$ cat config.mk
export PLATFORM = ihp-sg13g2
export DESIGN_NAME = cam_read_pipe_flat
export DESIGN_NICKNAME = d
export VERILOG_FILES = /design/src/rtl/cam_read_pipe_if.sv /design/src/rtl/cam_read_pipe.sv /design/src/flat_wrapper.sv
export SDC_FILE = /design/constraint.sdc
export NUM_CORES = 1
export LEC_CHECK = 0
export ABC_AREA = 1
export BUFFER_PORTS_ARGS = -buffer_cell sg13g2_buf_2
export CAP_MARGIN = 20
export CORE_AREA = 30 30 345 348
export DETAILED_ROUTE_END_ITERATION = 10
export DIE_AREA = 0 0 375 378
export HOLD_SLACK_MARGIN = 0.1
export PLACE_DENSITY = 0.47
export SYNTH_ARGS = -nofsm -noshare
export SYNTH_HDL_FRONTEND = slang
export SYNTH_SLANG_ARGS = --single-unit
export TNS_END_PERCENT = 50
$ cat constraint.sdc
create_clock -name clk -period 2.7 [get_ports clk]
set_input_delay 0 -clock clk [delete_from_list [all_inputs] [get_ports clk]]
set_output_delay 0 -clock clk [all_outputs]
set_load 0.03 [all_outputs]
$ cat src/rtl/cam_read_pipe_if.sv
// Request/response bundle for cam_read_pipe. Optional parity_o exists only when
// CAM_READ_PARITY_EN is defined.
interface cam_read_pipe_if #(
    parameter int unsigned DATA_WIDTH = 32,
    parameter int unsigned DEPTH      = 32,
    parameter int unsigned ADDR_WIDTH = 5
);
    localparam int unsigned SIZE = DEPTH * DATA_WIDTH;

    logic [SIZE-1:0]       all_data_i;
    logic [ADDR_WIDTH-1:0] index_i;
    logic [DEPTH-1:0]      read_valid_i;
    logic                  req_i;
    logic                  req_ready_o;
    logic                  resp_valid_o;
    logic                  resp_ready_i;
    logic [DATA_WIDTH-1:0] data_o;
    logic                  read_valid_o;
    logic                  err_o;
`ifdef CAM_READ_PARITY_EN
    logic                  parity_o;
`endif

    // The read pipe itself.
    modport slave (
        input  all_data_i, index_i, read_valid_i, req_i, resp_ready_i,
        output req_ready_o, resp_valid_o, data_o, read_valid_o, err_o
`ifdef CAM_READ_PARITY_EN
        , output parity_o
`endif
    );

    modport master (
        output all_data_i, index_i, read_valid_i, req_i, resp_ready_i,
        input  req_ready_o, resp_valid_o, data_o, read_valid_o, err_o
`ifdef CAM_READ_PARITY_EN
        , input parity_o
`endif
    );
endinterface

$ cat src/rtl/cam_read_pipe.sv
// Registered CAM read port: entry select + hit reduction into a 2-entry response FIFO.
// Optional per-entry data parity output enabled by CAM_READ_PARITY_EN.
module cam_read_pipe #(
    parameter int unsigned DATA_WIDTH = 32,
    parameter int unsigned DEPTH      = 32,
    parameter int unsigned ADDR_WIDTH = 5
) (
    input logic            clk,
    input logic            reset,
    cam_read_pipe_if.slave bus
);
    typedef enum logic [1:0] {StEmpty, StOne, StFull} state_e;

    typedef struct packed {
        logic [DATA_WIDTH-1:0] data;
        logic                  hit;
        logic                  err;
`ifdef CAM_READ_PARITY_EN
        logic                  parity;
`endif
    } entry_t;

    state_e state_q, state_d;
    entry_t head_q, head_d;
    entry_t tail_q, tail_d;
    entry_t cap;
    logic   in_range;
    logic   multi_hit;
    logic   accept;
    logic   pop;

    assign in_range  = 32'(bus.index_i) < DEPTH;
    // Clearing the lowest set bit leaves something only if two or more bits were set.
    assign multi_hit = |(bus.read_valid_i & (bus.read_valid_i - {{(DEPTH-1){1'b0}}, 1'b1}));

    always_comb begin
        cap = '0;
        for (int unsigned k = 0; k < DEPTH; k++) begin
            if (bus.index_i == ADDR_WIDTH'(k)) begin
                cap.data = bus.all_data_i[k*DATA_WIDTH +: DATA_WIDTH];
            end
        end
        cap.hit = in_range && (|bus.read_valid_i);
        cap.err = !in_range || multi_hit;
`ifdef CAM_READ_PARITY_EN
        cap.parity = ^cap.data;
`endif
    end

    assign accept = bus.req_i && (state_q != StFull);
    assign pop    = (state_q != StEmpty) && bus.resp_ready_i;

    always_comb begin
        state_d = state_q;
        head_d  = head_q;
        tail_d  = tail_q;
        unique case (state_q)
            StEmpty: begin
                if (accept) begin
                    state_d = StOne;
                    head_d  = cap;
                end
            end
            StOne: begin
                if (accept && pop) begin
                    head_d = cap;
                end else if (accept) begin
                    state_d = StFull;
                    tail_d  = cap;
                end else if (pop) begin
                    state_d = StEmpty;
                    head_d  = '0;
                end
            end
            StFull: begin
                if (pop) begin
                    state_d = StOne;
                    head_d  = tail_q;
                    tail_d  = '0;
                end
            end
            default: begin
                state_d = StEmpty;
                head_d  = '0;
                tail_d  = '0;
            end
        endcase
    end

    always_ff @(posedge clk) begin
        if (reset) begin
            state_q <= StEmpty;
            head_q  <= '0;
            tail_q  <= '0;
        end else begin
            state_q <= state_d;
            head_q  <= head_d;
            tail_q  <= tail_d;
        end
    end

    // Head is zeroed whenever the buffer drains, so idle outputs read as 0.
    assign bus.req_ready_o  = (state_q != StFull);
    assign bus.resp_valid_o = (state_q != StEmpty);
    assign bus.data_o       = head_q.data;
    assign bus.read_valid_o = head_q.hit;
    assign bus.err_o        = head_q.err;
`ifdef CAM_READ_PARITY_EN
    assign bus.parity_o     = head_q.parity;
`endif
endmodule

$ cat src/flat_wrapper.sv
// flat-port wrapper written by rule: the top's interface ports become plain ports
module cam_read_pipe_flat 
#(
    parameter int unsigned DATA_WIDTH = 32,
    parameter int unsigned DEPTH      = 32,
    parameter int unsigned ADDR_WIDTH = 5
)
  (clk, reset, bus_all_data_i, bus_index_i, bus_read_valid_i, bus_req_i, bus_resp_ready_i, bus_req_ready_o, bus_resp_valid_o, bus_data_o, bus_read_valid_o, bus_err_o);
  cam_read_pipe_if #(.DATA_WIDTH(DATA_WIDTH), .DEPTH(DEPTH), .ADDR_WIDTH(ADDR_WIDTH)) bus_i ();
  input logic clk;
  input logic reset;
  input wire logic [$bits(bus_i.all_data_i)-1:0] bus_all_data_i;
  input wire logic [$bits(bus_i.index_i)-1:0] bus_index_i;
  input wire logic [$bits(bus_i.read_valid_i)-1:0] bus_read_valid_i;
  input wire logic [$bits(bus_i.req_i)-1:0] bus_req_i;
  input wire logic [$bits(bus_i.resp_ready_i)-1:0] bus_resp_ready_i;
  output wire logic [$bits(bus_i.req_ready_o)-1:0] bus_req_ready_o;
  output wire logic [$bits(bus_i.resp_valid_o)-1:0] bus_resp_valid_o;
  output wire logic [$bits(bus_i.data_o)-1:0] bus_data_o;
  output wire logic [$bits(bus_i.read_valid_o)-1:0] bus_read_valid_o;
  output wire logic [$bits(bus_i.err_o)-1:0] bus_err_o;
  assign bus_i.all_data_i = bus_all_data_i;
  assign bus_i.index_i = bus_index_i;
  assign bus_i.read_valid_i = bus_read_valid_i;
  assign bus_i.req_i = bus_req_i;
  assign bus_i.resp_ready_i = bus_resp_ready_i;
  assign bus_req_ready_o = bus_i.req_ready_o;
  assign bus_resp_valid_o = bus_i.resp_valid_o;
  assign bus_data_o = bus_i.data_o;
  assign bus_read_valid_o = bus_i.read_valid_o;
  assign bus_err_o = bus_i.err_o;
  cam_read_pipe #(.DATA_WIDTH(DATA_WIDTH), .DEPTH(DEPTH), .ADDR_WIDTH(ADDR_WIDTH)) u_core (.clk(clk), .reset(reset), .bus(bus_i));
endmodule
$ cat ihp-sg13g2_excerpts/config.mk
# Some lines of ihp-sg13g2/config.mk
# A value set with ?= is a default, which the design's own settings replace.
export DONT_USE_CELLS += \
sg13g2_lgcp_1 \
sg13g2_sighold \
sg13g2_slgcp_1 \
sg13g2_dfrbp_2
export CORE_MARGIN ?= 17.5
export PLACE_DENSITY ?= 0.65
export MIN_ROUTING_LAYER    ?= Metal2
export MAX_ROUTING_LAYER    ?= Metal5
$ cat ihp-sg13g2_excerpts/tech.lef
# Some lines of ihp-sg13g2/lef/sg13g2_tech.lef
LAYER Metal1
  TYPE ROUTING ;
  DIRECTION HORIZONTAL ;
  PITCH 0.42 ;
  WIDTH 0.16 ;
END Metal1
LAYER Metal2
  TYPE ROUTING ;
  DIRECTION VERTICAL ;
  PITCH 0.48 ;
  WIDTH 0.20 ;
END Metal2
LAYER Metal3
  TYPE ROUTING ;
  DIRECTION HORIZONTAL ;
  PITCH 0.42 ;
  WIDTH 0.20 ;
END Metal3
LAYER Metal4
  TYPE ROUTING ;
  DIRECTION VERTICAL ;
  PITCH 0.48 ;
  WIDTH 0.20 ;
END Metal4
LAYER Metal5
  TYPE ROUTING ;
  DIRECTION HORIZONTAL ;
  PITCH 0.42 ;
  WIDTH 0.20 ;
END Metal5
# Some lines of ihp-sg13g2/lef/sg13g2_stdcell.lef
SITE CoreSite
  CLASS CORE ;
  SIZE 0.48 BY 3.78 ;
END CoreSite
$ cat ihp-sg13g2_excerpts/setRC.tcl
# Some lines of ihp-sg13g2/setRC.tcl
# Resistance in kohm and capacitance in pF, per um of wire. Final timing uses extracted values instead.
set_layer_rc -layer Metal2 -resistance 2.53519E-03 -capacitance 1.69121E-04
set_layer_rc -layer Metal3 -resistance 1.54329E-03 -capacitance 1.82832E-04
set_layer_rc -layer Metal4 -resistance 6.31424E-04 -capacitance 1.66454E-04
set_layer_rc -layer Metal5 -resistance 6.84051E-04 -capacitance 8.57431E-05
set_wire_rc -signal -resistance 2.07259E-03 -capacitance 1.73072E-04
set_wire_rc -clock -resistance 2.48603E-03 -capacitance 1.44812E-04
$ cat ihp-sg13g2_excerpts/cells.lib
/* An excerpt, not the whole library; the values are those that the flow read. Cells: for some kinds
   of gate, the type with the most total area after synthesis of run 1. It also covers part of the
   worst setup path after synthesis of run 1. Some of that path's arcs have their delay table, in
   full. Everything else is left out. */
/* ihp-sg13g2/lib/sg13g2_stdcell_typ_1p20V_25C.lib */
library (sg13g2_stdcell_typ_1p20V_25C) {
  delay_model : table_lookup;
  capacitive_load_unit (1,pf);
  leakage_power_unit : "1pW";
  time_unit : "1ns";
  voltage_unit : "1V";
  nom_temperature : 25;
  nom_voltage : 1.2;
  operating_conditions (sg13g2_stdcell_typ_1p20V_25C) {
    process : 1;
    temperature : 25;
    voltage : 1.2;
  }
  lu_table_template (TIMING_DELAY_7x7ds1) {
    variable_1 : input_net_transition;
    variable_2 : total_output_net_capacitance;
  }
  cell (sg13g2_a21oi_2) {
    area : 14.5152;
    pin (Y) {
      direction : "output";
      function : "!((A1*A2)+B1)";
      max_capacitance : 0.6;
      timing () {
        related_pin : "A1";
        timing_sense : negative_unate;
        timing_type : combinational;
        cell_fall (TIMING_DELAY_7x7ds1) {
          index_1 ("0.0186, 0.0966, 0.174, 0.3294, 0.6408, 1.263, 2.5074");
          index_2 ("0.001, 0.0468, 0.078, 0.1296, 0.216, 0.36, 0.6");
          values ( \
            "0.0360945, 0.133629, 0.197825, 0.303535, 0.480483, 0.774502, 1.26474", \
            "0.0637239, 0.17566, 0.240317, 0.346135, 0.522742, 0.817585, 1.30751", \
            "0.0806653, 0.212489, 0.280869, 0.38807, 0.564745, 0.85905, 1.34941", \
            "0.103948, 0.270867, 0.350547, 0.467041, 0.647822, 0.942339, 1.43191", \
            "0.136403, 0.357858, 0.45845, 0.598073, 0.801582, 1.10925, 1.60085", \
            "0.179835, 0.48178, 0.614215, 0.795996, 1.04603, 1.40259, 1.93011", \
            "0.237309, 0.647697, 0.831107, 1.07427, 1.40553, 1.85557, 2.48591" \
          );
        }
      }
    }
    pin (A1) {
      direction : "input";
      capacitance : 0.00581304;
    }
    pin (A2) {
      direction : "input";
      capacitance : 0.00608028;
    }
    pin (B1) {
      direction : "input";
      capacitance : 0.00564011;
    }
  }
  cell (sg13g2_a22oi_1) {
    area : 10.8486;
    cell_leakage_power : 138.865;
    pin (Y) {
      direction : "output";
      function : "!((A1*A2)+(B1*B2))";
      max_capacitance : 0.3;
    }
    pin (A1) {
      direction : "input";
      capacitance : 0.00310361;
    }
    pin (A2) {
      direction : "input";
      capacitance : 0.00309569;
    }
    pin (B1) {
      direction : "input";
      capacitance : 0.00303787;
    }
    pin (B2) {
      direction : "input";
      capacitance : 0.00301539;
    }
  }
  cell (sg13g2_dfrbpq_1) {
    area : 48.9888;
    cell_leakage_power : 510.516;
    pin (Q) {
      direction : "output";
      function : "IQ";
      max_capacitance : 0.3;
    }
    pin (CLK) {
      direction : "input";
      capacitance : 0.00276968;
    }
    pin (D) {
      direction : "input";
      capacitance : 0.00141962;
    }
    pin (RESET_B) {
      direction : "input";
      capacitance : 0.00508666;
    }
    ff (IQ,IQN) {
      clear : "RESET_B'";
      clocked_on : "CLK";
      next_state : "D";
    }
  }
  cell (sg13g2_nand4_1) {
    area : 10.8864;
    cell_leakage_power : 91.5718;
    pin (Y) {
      direction : "output";
      function : "!(A*B*C*D)";
      max_capacitance : 0.3;
      timing () {
        related_pin : "A";
        timing_sense : negative_unate;
        timing_type : combinational;
        cell_fall (TIMING_DELAY_7x7ds1) {
          index_1 ("0.0186, 0.0966, 0.174, 0.3294, 0.6408, 1.263, 2.5074");
          index_2 ("0.001, 0.0234, 0.039, 0.0648, 0.108, 0.18, 0.3");
          values ( \
            "0.0571422, 0.23621, 0.358715, 0.560983, 0.899797, 1.46363, 2.40448", \
            "0.0832838, 0.269501, 0.392465, 0.595222, 0.934148, 1.49842, 2.43911", \
            "0.101703, 0.302745, 0.426483, 0.629321, 0.968394, 1.53301, 2.47339", \
            "0.128065, 0.362824, 0.492718, 0.69756, 1.03638, 1.60097, 2.54196", \
            "0.166688, 0.458366, 0.607765, 0.829731, 1.17673, 1.74079, 2.68016", \
            "0.222943, 0.598115, 0.783269, 1.04512, 1.43144, 2.02012, 2.9652", \
            "0.306275, 0.798252, 1.03454, 1.36326, 1.83016, 2.50546, 3.51282" \
          );
        }
      }
    }
    pin (A) {
      direction : "input";
      capacitance : 0.00287103;
    }
    pin (B) {
      direction : "input";
      capacitance : 0.00301034;
    }
    pin (C) {
      direction : "input";
      capacitance : 0.00302907;
    }
    pin (D) {
      direction : "input";
      capacitance : 0.00299934;
    }
  }
  cell (sg13g2_nor2_2) {
    area : 10.8864;
    pin (Y) {
      direction : "output";
      function : "!(A+B)";
      max_capacitance : 0.3;
      timing () {
        related_pin : "A";
        timing_sense : negative_unate;
        timing_type : combinational;
        cell_rise (TIMING_DELAY_7x7ds1) {
          index_1 ("0.0186, 0.0966, 0.174, 0.3294, 0.6408, 1.263, 2.5074");
          index_2 ("0.001, 0.0234, 0.039, 0.0648, 0.108, 0.18, 0.3");
          values ( \
            "0.0393946, 0.106203, 0.15156, 0.226241, 0.351065, 0.55913, 0.905332", \
            "0.0627281, 0.136898, 0.183051, 0.258155, 0.383367, 0.591488, 0.938075", \
            "0.0745904, 0.16073, 0.209575, 0.286174, 0.411712, 0.620061, 0.966714", \
            "0.0886413, 0.198483, 0.254663, 0.338018, 0.468399, 0.678387, 1.02547", \
            "0.103554, 0.253653, 0.325128, 0.424193, 0.570256, 0.792368, 1.14477", \
            "0.12346, 0.326083, 0.422011, 0.551189, 0.728166, 0.984079, 1.36435", \
            "0.151259, 0.4223, 0.551574, 0.725507, 0.961217, 1.27751, 1.72753" \
          );
        }
      }
    }
    pin (A) {
      direction : "input";
      capacitance : 0.00580332;
    }
    pin (B) {
      direction : "input";
      capacitance : 0.00560432;
    }
  }
}
Cells and area after synthesis of run 1, for the excerpt's cell types --
Instances and area:
- a22oi_1 | number 487, area 5283.3 µm²
- dfrbpq_1 | number 70, area 3429.2 µm²
- nand4_1 | number 128, area 1393.5 µm²
- a21oi_2 | number 2, area 29.0 µm²
- nor2_2 | number 1, area 10.9 µm²
- types not in the excerpt (22) | number 666, area 5457.7 µm²
- total | number 1354, area 15603.6 µm²

Cell delays on the worst setup path before layout of run 1 --
No wires, ideal clock.
Start of the path: kind input to register, input arrival 0.0000 ns
Arcs:
- nor2_2 | timing arc A -> Y, edges fall -> rise, slew at the input 0.0000 ns, output load 0.0117 pF, cell delay 0.0650 ns
- nand4_1 | timing arc A -> Y, edges rise -> fall, slew at the input 0.0640 ns, output load 0.0114 pF, cell delay 0.1574 ns
- nor3_2 | timing arc C -> Y, edges fall -> rise, slew at the input 0.1629 ns, output load 0.0088 pF, cell delay 0.1205 ns
- nand4_1 | timing arc A -> Y, edges rise -> fall, slew at the input 0.1113 ns, output load 0.0084 pF, cell delay 0.1496 ns
- nor3_2 | timing arc C -> Y, edges fall -> rise, slew at the input 0.1386 ns, output load 0.0117 pF, cell delay 0.1290 ns
- nand4_1 | timing arc A -> Y, edges rise -> fall, slew at the input 0.1241 ns, output load 0.0111 pF, cell delay 0.1761 ns
- nor3_2 | timing arc C -> Y, edges fall -> rise, slew at the input 0.1666 ns, output load 0.0147 pF, cell delay 0.1505 ns
- nand3_1 | timing arc A -> Y, edges rise -> fall, slew at the input 0.1450 ns, output load 0.0057 pF, cell delay 0.1130 ns
- nor2_1 | timing arc B -> Y, edges fall -> rise, slew at the input 0.0910 ns, output load 0.0057 pF, cell delay 0.0870 ns
- nand2b_2 | timing arc B -> Y, edges rise -> fall, slew at the input 0.0778 ns, output load 0.0055 pF, cell delay 0.0550 ns
- nand2_2 | timing arc A -> Y, edges fall -> rise, slew at the input 0.0402 ns, output load 0.0029 pF, cell delay 0.0286 ns
- nand3_1 | timing arc A -> Y, edges rise -> fall, slew at the input 0.0205 ns, output load 0.0057 pF, cell delay 0.0731 ns
- nand2_1 | timing arc A -> Y, edges fall -> rise, slew at the input 0.0745 ns, output load 0.0058 pF, cell delay 0.0547 ns
- a21oi_2 | timing arc A1 -> Y, edges rise -> fall, slew at the input 0.0443 ns, output load 0.0014 pF, cell delay 0.0462 ns
End of the path: arrival 1.4056 ns, required time 2.5739 ns, path slack 1.1684 ns

==> impl_metrics.yaml, run 1 <==
run_status:
  status: "complete, but fails checks"
  violations: "fanout limit"
timing:
  tightest_slew_ps: 965.4
  fmax_mhz: 443.2
  max_slew_margin_pct: 61.50
  min_period_ps: 2256
  tns_ps: 0
  rsz0062_at_grt: "false"
  finalClockSkew_ps: 10.77
  drv_fanout: 1
  slew_violations: 0
  final_hold_viol_count: 0
  whs_ps: 204.0
  setup_viol: 0
  finalCritPeriodShare_pct: 83.57
clocking:
  clk_pin_slew_ps: 20
  holdBufCountCts: 9
  root_buffer: "buf_16"
  cts.sinks: 70
  clock_latency_ps: 230
  tritoncts: "done"
  post_cts.repair.setup_buffers: 0
  cts_buffers: 17
  cts_resized: 0
  cts_buffer_depth: 2
  htree_levels: 4
synthesis:
  syn_inst: 1354
  syn_area_um2: 15620
  synth_cell_types: 27
  synth.most_common_cell: "a22oi_1"
  yosysTopAreaCell: "a22oi_1"
  ys_ff_latch: 70
  ys_area_um2: 15600
  yosysSeqAreaShare_pct: 21.98
  synth_warnings: 1
  syn_area_per_cell_um2: 11.54
  yosysTopAreaCellShare_pct: 33.86
  synthTopCellsByArea: "a22oi_1 (34%), dfrbpq_1 (22%), nand4_1 (8.9%), nand2_1 (8.8%), a21oi_1 (6.3%)"
  synthFlopType: "dfrbpq_1"
  synth_common_cells: "a22oi_1 (487), nand2_1 (189), buf_1 (129)"
power:
  switching_share_pct: 28.94
  pwr-share-comb_pct: 32.4
  power_frac_seq_pct: 36.1
  pwr_density_cell_nw_per_um2: 153.6
  vdd.ir_drop.worst_mv: 6.154
  power.internal_uw: 3030
  p_clk_share_pct: 31.5
  p_switching_uw: 1236
  leakage_uw: 4.590
finish:
  layout-drive-gt1-share_pct: 44.07
  syn_to_final_growth_pct: 77.99
  fin_util_pct: 27.85
  design_area_um2: 27810
  seq_area_um2: 3429
  fin_nets: 3696
  fillers: 7371
  multi_input_area_um2: 10940
  stdcell_count: 2645
worst_setup_path:
  slowest_stage: "nor2_1"
  startpoint_type: "primary input"
  crit_path_max_incr_delay_ps: 740
  crit_chain: "buf_2 > inv_1 > nor2_1 > nand2_1 > nor2_1 > buf_1 > buf_1 > a22oi_1 > nand4_1 > or4_1 > nand2_1 > a21oi_1"
  reg2reg_from: "u_core.state_q[0]$_SDFFE_PP0P_"
  cp-end-kind: "flop"
  worstSetupPathType: "in2reg"
  crit_fanout: 8
  arrival_ps: 2350
  crit_required_ps: 2790
  cp-startpoint: "bus_index_i[1]"
detailed_routing:
  drtIter0Drc: 2277
  drc: 0
  vias: 19480
  viasPerCell: 7.366
  drt-wirelength-per-cell_um: 72.89
  first_pass_iters: 7
  ant_nets: 0
  wl_mm: 192.8
floorplan:
  die_w_um: 375
  die_y_um: 378
  initial_utilization_pct: 15.65
  io_pins: 1101
  tap_cells: 0
  core_region_area_um2: 99830
  placementRows: 84
  die-area_um2: 141800
placed_design:
  hpwl_mm: 175.2
  gp_congestion: 0.7596
  placed_area_um2: 26800
  dp_cells: 2603
  io_buffer_count: 1100
global_route:
  grt_max_degree: 17
  grt_pass1_wl_mm: 235.9
  grt_pass1_vias: 19180
  grtUsageTotal_pct: 16.84
  overflow: 0
  antenna_found_initial: 12
hold_path:
  min_from: "bus_read_valid_i[26]"
  hold_path.class: "in2reg"
job:
  maxCapViolations: 0
==> power by group through the flow <==
stage | sequential, uW | combinational [uW] | clock, uW
after floorplan | 1600 | 343 | 0
after global placement | 1550 | 1340 | 0
after detailed placement | 1550 | 1340 | 0
after CTS | 1540 | 1350 | 1360
after global routing | 1550 | 1450 | 1410
final | 1540 | 1390 | 1340
==> worst paths after layout <==
path / slack (ps) / cells past startpoint / endpoint
hold reg to reg: 310 / 2 / u_core.tail_q[14]$_SDFFE_PP0P_
setup / recovery: 440 / 12 / u_core.tail_q[7]$_SDFFE_PP0P_
setup reg to reg: 1040 / 10 / u_core.tail_q[0]$_SDFFE_PP0P_
hold / removal: 200 / 7 / u_core.bus.read_valid_o$_SDFFE_PP0P_
==> metal layers <==
| layer | track usage, % | part of all wire [%] | wire [um] | vias to the layer above |
|---|---|---|---|---|
| Metal4 | 2.986 | 9.8 | 18810 | 257 |
| Metal2 | 32.86 | 38 | 73530 | 9493 |
| Metal1 | - | - | - | 7984 |
| Metal3 | 30.14 | 49 | 94850 | 1749 |
| Metal5 | 1.617 | 2.9 | 5608 | - |
==> area by class of cell <==
| class | instances | share of cell area, % |
|---|---|---|
| Antenna cell | 6 | 0.1175 |
| Inverter | 53 | 1.038 |
| Sequential cell | 70 | 12.33 |
| Clock buffer | 17 | 2.773 |
| Multi-Input combinational cell | 1099 | 39.35 |
| Timing Repair Buffer | 1320 | 42.36 |
| Tie cell | 70 | 1.827 |
| Clock inverter | 10 | 0.1958 |
==> state kept, by name (all words and copies together), names as in the netlist <==
| signal | flops |
|---|---|
| u_core.bus.data_o | 32 |
| u_core.tail_q | 34 |
| u_core.state_q | 2 |
| u_core.bus.err_o | 1 |
| u_core.bus.read_valid_o | 1 |
==> critical path: cells and delay by family <==
family / cells / cell delay, ps
and+or+nand+nor: 6 / 1270
buffers and inverters: 4 / 870
AOI/OAI and AO/OA: 2 / 200
==> logic make-up after synthesis <==
logic type             share of synthesized area, %
AO/OA/AOI/OAI                                 43.42
AND/OR/NAND/NOR                               26.59
buffers and inverters                         7.965
flip-flops                                    21.98
other                                       0.04651
==> cell usage in the layout, fill, tap and decap left out, types with 2 or more instances in the layout <==
master and count:
nor2_1 48, dlygate4sd3_1 9, and2_1 12, a22oi_1 487
nand4_1 128, buf_4 7, tiehi 70, antennanp 6
nand3_1 14, nor2b_1 4, nor3_1 11, buf_1 173
nand2_1 189, a221oi_1 8, dfrbpq_1 70, buf_16 17
a21oi_2 2, or3_1 4, a21oi_1 108, or4_1 28
buf_2 1130, o21ai_1 39, and4_1 4, nor3_2 3
inv_1 63, nor4_1 5
==> per-stage QoR <==
stage	power, uW	worst slack [ps]
2_1_floorplan	1943	1168
3_3_place_gp	2894	377.6
3_5_place_dp	2897	269.6
4_1_cts	4258	610.7
5_1_grt	4408	393.6
6_report	4270	443.7
Power figures use the tool's default switching activity.
==> run 2, diff against run 1 <==
--- a/config.mk
+++ b/config.mk
@@ -5,14 +5,14 @@
 export SDC_FILE = /design/constraint.sdc
 export NUM_CORES = 1
 export LEC_CHECK = 0
-export ABC_AREA = 1
+export ABC_AREA = 0
 export BUFFER_PORTS_ARGS = -buffer_cell sg13g2_buf_2
 export CAP_MARGIN = 20
-export CORE_AREA = 30 30 345 348
+export CORE_AREA = 30 30 344 347
 export DETAILED_ROUTE_END_ITERATION = 10
-export DIE_AREA = 0 0 375 378
+export DIE_AREA = 0 0 374 377
 export HOLD_SLACK_MARGIN = 0.1
-export PLACE_DENSITY = 0.47
+export PLACE_DENSITY = 0.48
 export SYNTH_ARGS = -nofsm -noshare
 export SYNTH_HDL_FRONTEND = slang
 export SYNTH_SLANG_ARGS = --single-unit
==> constraint.sdc (replaced) <==
create_clock -name clk -period 1.8 [get_ports clk]
set_input_delay 0 -clock clk [delete_from_list [all_inputs] [get_ports clk]]
set_output_delay 0 -clock clk [all_outputs]
set_load 0.03 [all_outputs]
==> run 2 against run 1 <==
  * The flow still finishes with violations (fanout limit)
  * Routed wire length decreased by 2.5%
  * Via count is 0.76% lower
  * Cell count fell by 1.9%
  * Synthesized area fell by 1.1%
  * Die area decreased by 0.53%
  * Clock power rose by 47%
  * Flip-flop and latch count unchanged
  * Worst setup slack got worse by 410 ps
  * Global-route usage down 0.27 points
  * Non-clock buffer count rose by 87
  * Highest routed layer unchanged
  * Largest power group unchanged
  * Combinational power increased by 42%
  * Critical path depth fell by 3
==> impl_metrics.yaml, run 2 <==
timing:
  timing.final.ws_setup_ps: 38.29
  slew_violations: 0
  final_hold_viol_count: 0
  fmax_mhz: 567.6
  tightest_slew_ps: 664.6
  drv_fanout: 1
  whs_ps: 137.2
  rsz0062_at_grt: "false"
  tns_ps: 0
  setup_viol: 0
  finalCritPeriodShare_pct: 97.87
  min_period_ps: 1762
  max_slew_margin_pct: 73.50
  finalClockSkew_ps: 5.103
finish:
  fin_nets: 3650
  syn_to_final_growth_pct: 83.62
  mostFrequentLayoutCell: "buf_2"
  layout-drive-gt1-share_pct: 48.44
  largest_reg_flops: 34
  final_cell_mix: "buf_2 (1,166), a22oi_1 (524), buf_1 (187), nand4_1 (132)"
  multi_input_area_um2: 10670
  regMostFlops: "u_core.tail_q"
  seq_area_um2: 3429
  fillers: 7200
synthesis:
  yosysTopAreaCell: "a22oi_1"
  ys_area_um2: 15430
  synthFlopType: "dfrbpq_1"
  syn_area_um2: 15450
  synth_common_cells: "a22oi_1 (524), nand4_1 (132), dfrbpq_1 (70)"
  ys_ff_latch: 70
  syn_inst: 1229
  synth_cell_types: 33
  yosysTopAreaCellShare_pct: 36.85
  synthTopCellsByArea: "a22oi_1 (37%), dfrbpq_1 (22%), nand4_1 (9.3%), a21o_1 (3.3%), buf_1 (3.2%)"
  syn_area_per_cell_um2: 12.57
  synth_warnings: 1
  synth.most_common_cell: "a22oi_1"
  yosysSeqAreaShare_pct: 22.23
power:
  p_total_uw: 6232
  pwr_density_cell_nw_per_um2: 219.7
  vdd.ir_drop.worst_mv: 10.43
  leakage_uw: 4.475
worst_setup_path:
  crit_fanout: 8
  ff2ff_setup_slack_ps: 280
  startpoint_type: "primary input"
  reg2regPathDepth: 8
  crit_required_ps: 1900
  worstSetupPathType: "in2reg"
  cp-end-kind: "flop"
  arrival_ps: 1870
floorplan:
  die_y_um: 377
  placementRows: 83
  tap_cells: 0
  io_pins: 1101
  die-area_um2: 141000
  initial_utilization_pct: 15.71
  core_region_area_um2: 98340
  die_w_um: 374
global_route:
  antenna_found_initial: 14
  grt_max_degree: 17
  overflow: 0
  grt_pass1_wl_mm: 229.5
  grt_pass1_vias: 18790
  grtUsageTotal_pct: 16.56
placed_design:
  hpwl_mm: 171.3
  gp_congestion: 0.7390
  io_buffer_count: 1100
  dp_slack_ps: -207.4
hold_path:
  hold_path.class: "in2reg"
  hold_depth: 5
detailed_routing:
  drc: 0
  wl_mm: 188.0
  ant_nets: 0
  vias: 19330
  drt-wirelength-per-cell_um: 72.46
  drtIter0Drc: 2675
  viasPerCell: 7.450
  first_pass_iters: 5
clocking:
  cts_buffers: 17
  clock_latency_ps: 220
  htree_levels: 4
  clk_pin_slew_ps: 20
  post_cts.repair.setup_buffers: 0
  tritoncts: "done"
  cts_buffer_depth: 2
  cts.sinks: 70
  root_buffer: "buf_16"
job:
  maxCapViolations: 0
run_status:
  status: "complete, but fails checks"
  violations: "fanout limit"
-- run 2: worst paths after layout --
path | from | endpoint
worst max-delay path | bus_index_i[2] | u_core.bus.data_o[29]$_SDFFE_PP0P_
worst min-delay path | bus_all_data_i[859] | u_core.bus.data_o[27]$_SDFFE_PP0P_
worst max register to register | u_core.state_q[0]$_SDFFE_PP0P_ | u_core.bus.data_o[16]$_SDFFE_PP0P_
worst min register to register | u_core.tail_q[26]$_SDFFE_PP0P_ | u_core.tail_q[26]$_SDFFE_PP0P_
-- run 2: worst max-delay path, stage by stage --
cell and delay, ps:
buf_2 80, or2_1 200, nor2_1 170, buf_2 250, buf_1 240, a22oi_1 230, nand4_1 290, or4_1 270
a21o_1 130
-- run 2: stage by stage --
step | instances | area, um2 | util [%]
after CTS | 2593 | 28320 | 28.80
after detailed placement | 2556 | 27330 | 27.79
after global routing | 2595 | 28360 | 28.84
after floorplan | 1298 | 15950 | -
final | 2595 | 28360 | 28.84
after global placement | 2556 | 27330 | 27.79
-- run 2: logic make-up (layout without fill, tap and decap cells) --
family / after synthesis / after routing / synth area share (%)
compound gates: 646 / 646 / 45.03
flops: 70 / 70 / 22.23
simple gates: 356 / 356 / 23.65
mux: 1 / 1 / 0.1176
buf+inv: 155 / 1450 / 8.926
other cells: 1 / 72 / 0.04704
-- run 2: layer usage --
layer / vias to the layer above / routed length (um) / GRT usage (%)
Metal5: - / 3991 / 0.7941
Metal4: 219 / 16010 / 1.493
Metal3: 1759 / 95860 / 31.16
Metal2: 9483 / 72160 / 32.85
Metal1: 7873 / - / -
-- run 2: layout make-up --
| class | count | area share [%] |
|---|---|---|
| sequential | 70 | 12.09 |
| inverter | 16 | 0.3070 |
| multi-input combinational | 1003 | 37.61 |
| antenna | 2 | 0.03838 |
| clock inverter | 10 | 0.1919 |
| tie | 70 | 1.791 |
| timing repair buffer | 1407 | 45.26 |
| clock buffer | 17 | 2.719 |
-- run 2: repair_timing --
item	CTS	global route
endpoints found under the setup margin	0	7
resized for setup	0	4
hold endpoints to repair	10	0
hold buffers	10	0
-- run 2: where the power goes --
part	internal, uW	switching (uW)	total, uW
Combinational	911	1070	1980
Sequential	2240	43.6	2280
Clock	1380	590	1970
Total	4530	1700	6230
==> run 3, diff against run 2 <==
--- a/config.mk
+++ b/config.mk
@@ -8,11 +8,11 @@
 export ABC_AREA = 0
 export BUFFER_PORTS_ARGS = -buffer_cell sg13g2_buf_2
 export CAP_MARGIN = 20
-export CORE_AREA = 30 30 344 347
+export CORE_AREA = 18 18 361 364
 export DETAILED_ROUTE_END_ITERATION = 10
-export DIE_AREA = 0 0 374 377
+export DIE_AREA = 0 0 379 382
 export HOLD_SLACK_MARGIN = 0.1
-export PLACE_DENSITY = 0.48
+export PLACE_DENSITY = 0.43
 export SYNTH_ARGS = -nofsm -noshare
 export SYNTH_HDL_FRONTEND = slang
 export SYNTH_SLANG_ARGS = --single-unit
==> run 3 against run 2 <==
  * The run ends with fanout limit, setup timing unresolved
  * Hold slack got worse by 5.1 ps
  * Power grew 1.5%
  * Combinational power is 3% higher
  * Clock power hardly changed
  * Count of clock-buffer cells in the layout stayed put
  * Utilization fell by 4.4 points
  * Register-to-register slack worse by 100 ps
  * Global-route usage fell by 1.2 points
  * Worst setup slack got worse by 61 ps
  * Critical endpoint is now u_core.tail_q[10]$_SDFFE_PP0P_
==> impl_metrics.yaml, run 3 (synthesized netlist as in run 2, its figures left out) <==
floorplan:
  die-area_um2: 144800
  io_pins: 1101
  die_w_um: 379
  initial_utilization_pct: 13.10
  tap_cells: 0
  placementRows: 91
  core_region_area_um2: 117900
  die_y_um: 382
placed_design:
  placed_area_um2: 27660
  io_buffer_count: 1100
  dp_slack_ps: -419.2
  gp_congestion: 0.7282
  hpwl_mm: 163.2
  dp_cells: 2572
power:
  vdd.ir_drop.worst_mv: 3.656
  pwr_density_cell_nw_per_um2: 219.5
  leakage_uw: 5.679
  p_total_uw: 6327
finish:
  syn_to_final_growth_pct: 86.59
  final_cell_mix: "buf_2 (1,166), a22oi_1 (524), buf_1 (189), nand4_1 (132)"
  fin_nets: 3668
  largest_reg_flops: 34
  design_area_um2: 28820
  stdcell_count: 2613
  mostFrequentLayoutCell: "buf_2"
  layout-drive-gt1-share_pct: 49.21
  regMostFlops: "u_core.tail_q"
global_route:
  busiest_layer: "Metal2"
  overflow: 0
  grt_util_metal4_pct: 1.536
  grt_pass1_wl_mm: 223.9
  grt_pass1_vias: 18950
  use_metal2_pct: 30.46
  antenna_found_initial: 14
  grt_max_degree: 17
  grtUsagemetal3_pct: 29.08
  grtUsageTotal_pct: 15.41
timing:
  rsz0062_at_grt: "false"
  finalCritPeriodShare_pct: 101.2
  slew_violations: 0
  timing.final.ws_setup_ps: -22.38
  max_slew_margin_pct: 63.04
  final_hold_viol_count: 0
  drv_fanout: 1
  min_period_ps: 1822
  finalClockSkew_ps: 7.618
  fmax_mhz: 548.7
  setup_viol: 2
  whs_ps: 132.0
  tightest_slew_ps: 926.8
clocking:
  clock_latency_ps: 230
  tritoncts: "done"
  cts_buffers: 17
  root_buffer: "buf_16"
  htree_levels: 4
  clk_pin_slew_ps: 30
  cts_buffer_depth: 2
  cts.sinks: 70
worst_setup_path:
  path_common_cell: "buf_2"
  worstSetupPathType: "in2reg"
  worst_r2r_endpoint: "u_core.bus.data_o[12]$_SDFFE_PP0P_"
  ff2ff_setup_slack_ps: 180
  crit_chain: "buf_2 > buf_2 > buf_1 > nand2b_2 > nor3_2 > buf_2 > buf_4 > a22oi_1 > nand4_1 > or4_1 > a22oi_1 > inv_1"
  startpoint_type: "primary input"
  reg2regPathDepth: 8
  critPathTopFamily: "simple AND/OR/NAND/NOR gates"
  crit_fanout: 8
  slowest_stage: "nand4_1"
  cp-end-kind: "flop"
  crit_buf_inv: 6
  crit_path_max_incr_delay_ps: 410
  reg2reg_from: "u_core.state_q[0]$_SDFFE_PP0P_"
  arrival_ps: 1940
  crit_required_ps: 1910
hold_path:
  holdPathEnd: "u_core.bus.data_o[1]$_SDFFE_PP0P_"
  min_from: "bus_all_data_i[321]"
  hold_depth: 5
  hold_path.class: "in2reg"
job:
  maxCapViolations: 0
run_status:
  violations: "fanout limit, setup timing"
  status: "complete, but fails checks"
detailed_routing:
  ant_nets: 0
  wl_mm: 180.2
  drc: 0
  vias: 19230
  first_pass_iters: 5
  drt-wirelength-per-cell_um: 68.95
  drtIter0Drc: 2482
  viasPerCell: 7.358
==> run 3: changes by cell type in the layout (fill, tap and decap cells not counted), sizes merged <==
| cell | delta |
|---|---|
| buf | +21 |
| dlygate4sd3 | -3 |
==> run 3: per-stage QoR <==
| step | setup TNS [ps] | util, % |
|---|---|---|
| floorplan | 0 | - |
| global placement | -12130 | 23.46 |
| detailed placement | -13340 | 23.46 |
| CTS | 0 | 24.31 |
| global route | 0 | 24.44 |
| finish | -38.68 | 24.45 |
==> run 3: metal layers <==
metal | share of wire (%) | wire length (um) | up-vias
Metal1 | - | - | 7927
Metal2 | 39 | 69730 | 9429
Metal3 | 51 | 92320 | 1659
Metal4 | 8.3 | 14890 | 211
Metal5 | 1.8 | 3236 | -
==> run 3: worst max path at each step <==
stage	from	to	slack, ps	cells past startpoint
after CTS	bus_index_i[3]	u_core.bus.data_o[31]$_SDFFE_PP0P_	3	10
after global routing	bus_index_i[1]	u_core.bus.data_o[0]$_SDFFE_PP0P_	0.4	13
after detailed placement	bus_index_i[2]	u_core.tail_q[5]$_SDFFE_PP0P_	-420	10
final	bus_index_i[0]	u_core.tail_q[10]$_SDFFE_PP0P_	-20	12
after global placement	bus_index_i[2]	u_core.tail_q[5]$_SDFFE_PP0P_	-400	10
after floorplan	u_core.state_q[0]$_SDFFE_PP0P_	u_core.bus.data_o[0]$_SDFFE_PP0P_	630	9
==> run 3: final cells by class <==
class                           count  area [um2]
Clock buffer                       17       771.1
Fill cell                        8700       89070
Inverter                           16       87.09
Timing Repair Buffer             1425       13230
Clock inverter                     10       54.43
Antenna cell                        2       10.89
Tie cell                           70       508.0
Multi-Input combinational cell   1003       10730
Sequential cell                    70        3429
==> run 3: what timing repair did <==
item	4_1_cts	5_1_grt
gates cloned	0	0
resized for setup	9	19
pin swaps	3	9
hold buffers	7	0
setup buffers	0	5
hold endpoints to repair	6	0
setup endpoints to repair	15	44
==> run 3: worst reg2reg max path, stage by stage (launching register included) <==
cell and delay (ps):
dfrbpq_1 230, mux2_1 160, nor2_1 40, a21oi_1 300, buf_4 250, buf_1 210
nand3_1 130, a21o_1 140, o21ai_1 30
==> run 3: where the power goes <==
part	switching [uW]	internal (uW)
Combinational	1110	935
Clock	621	1380
Sequential	42.4	2240
Total	1770	4550
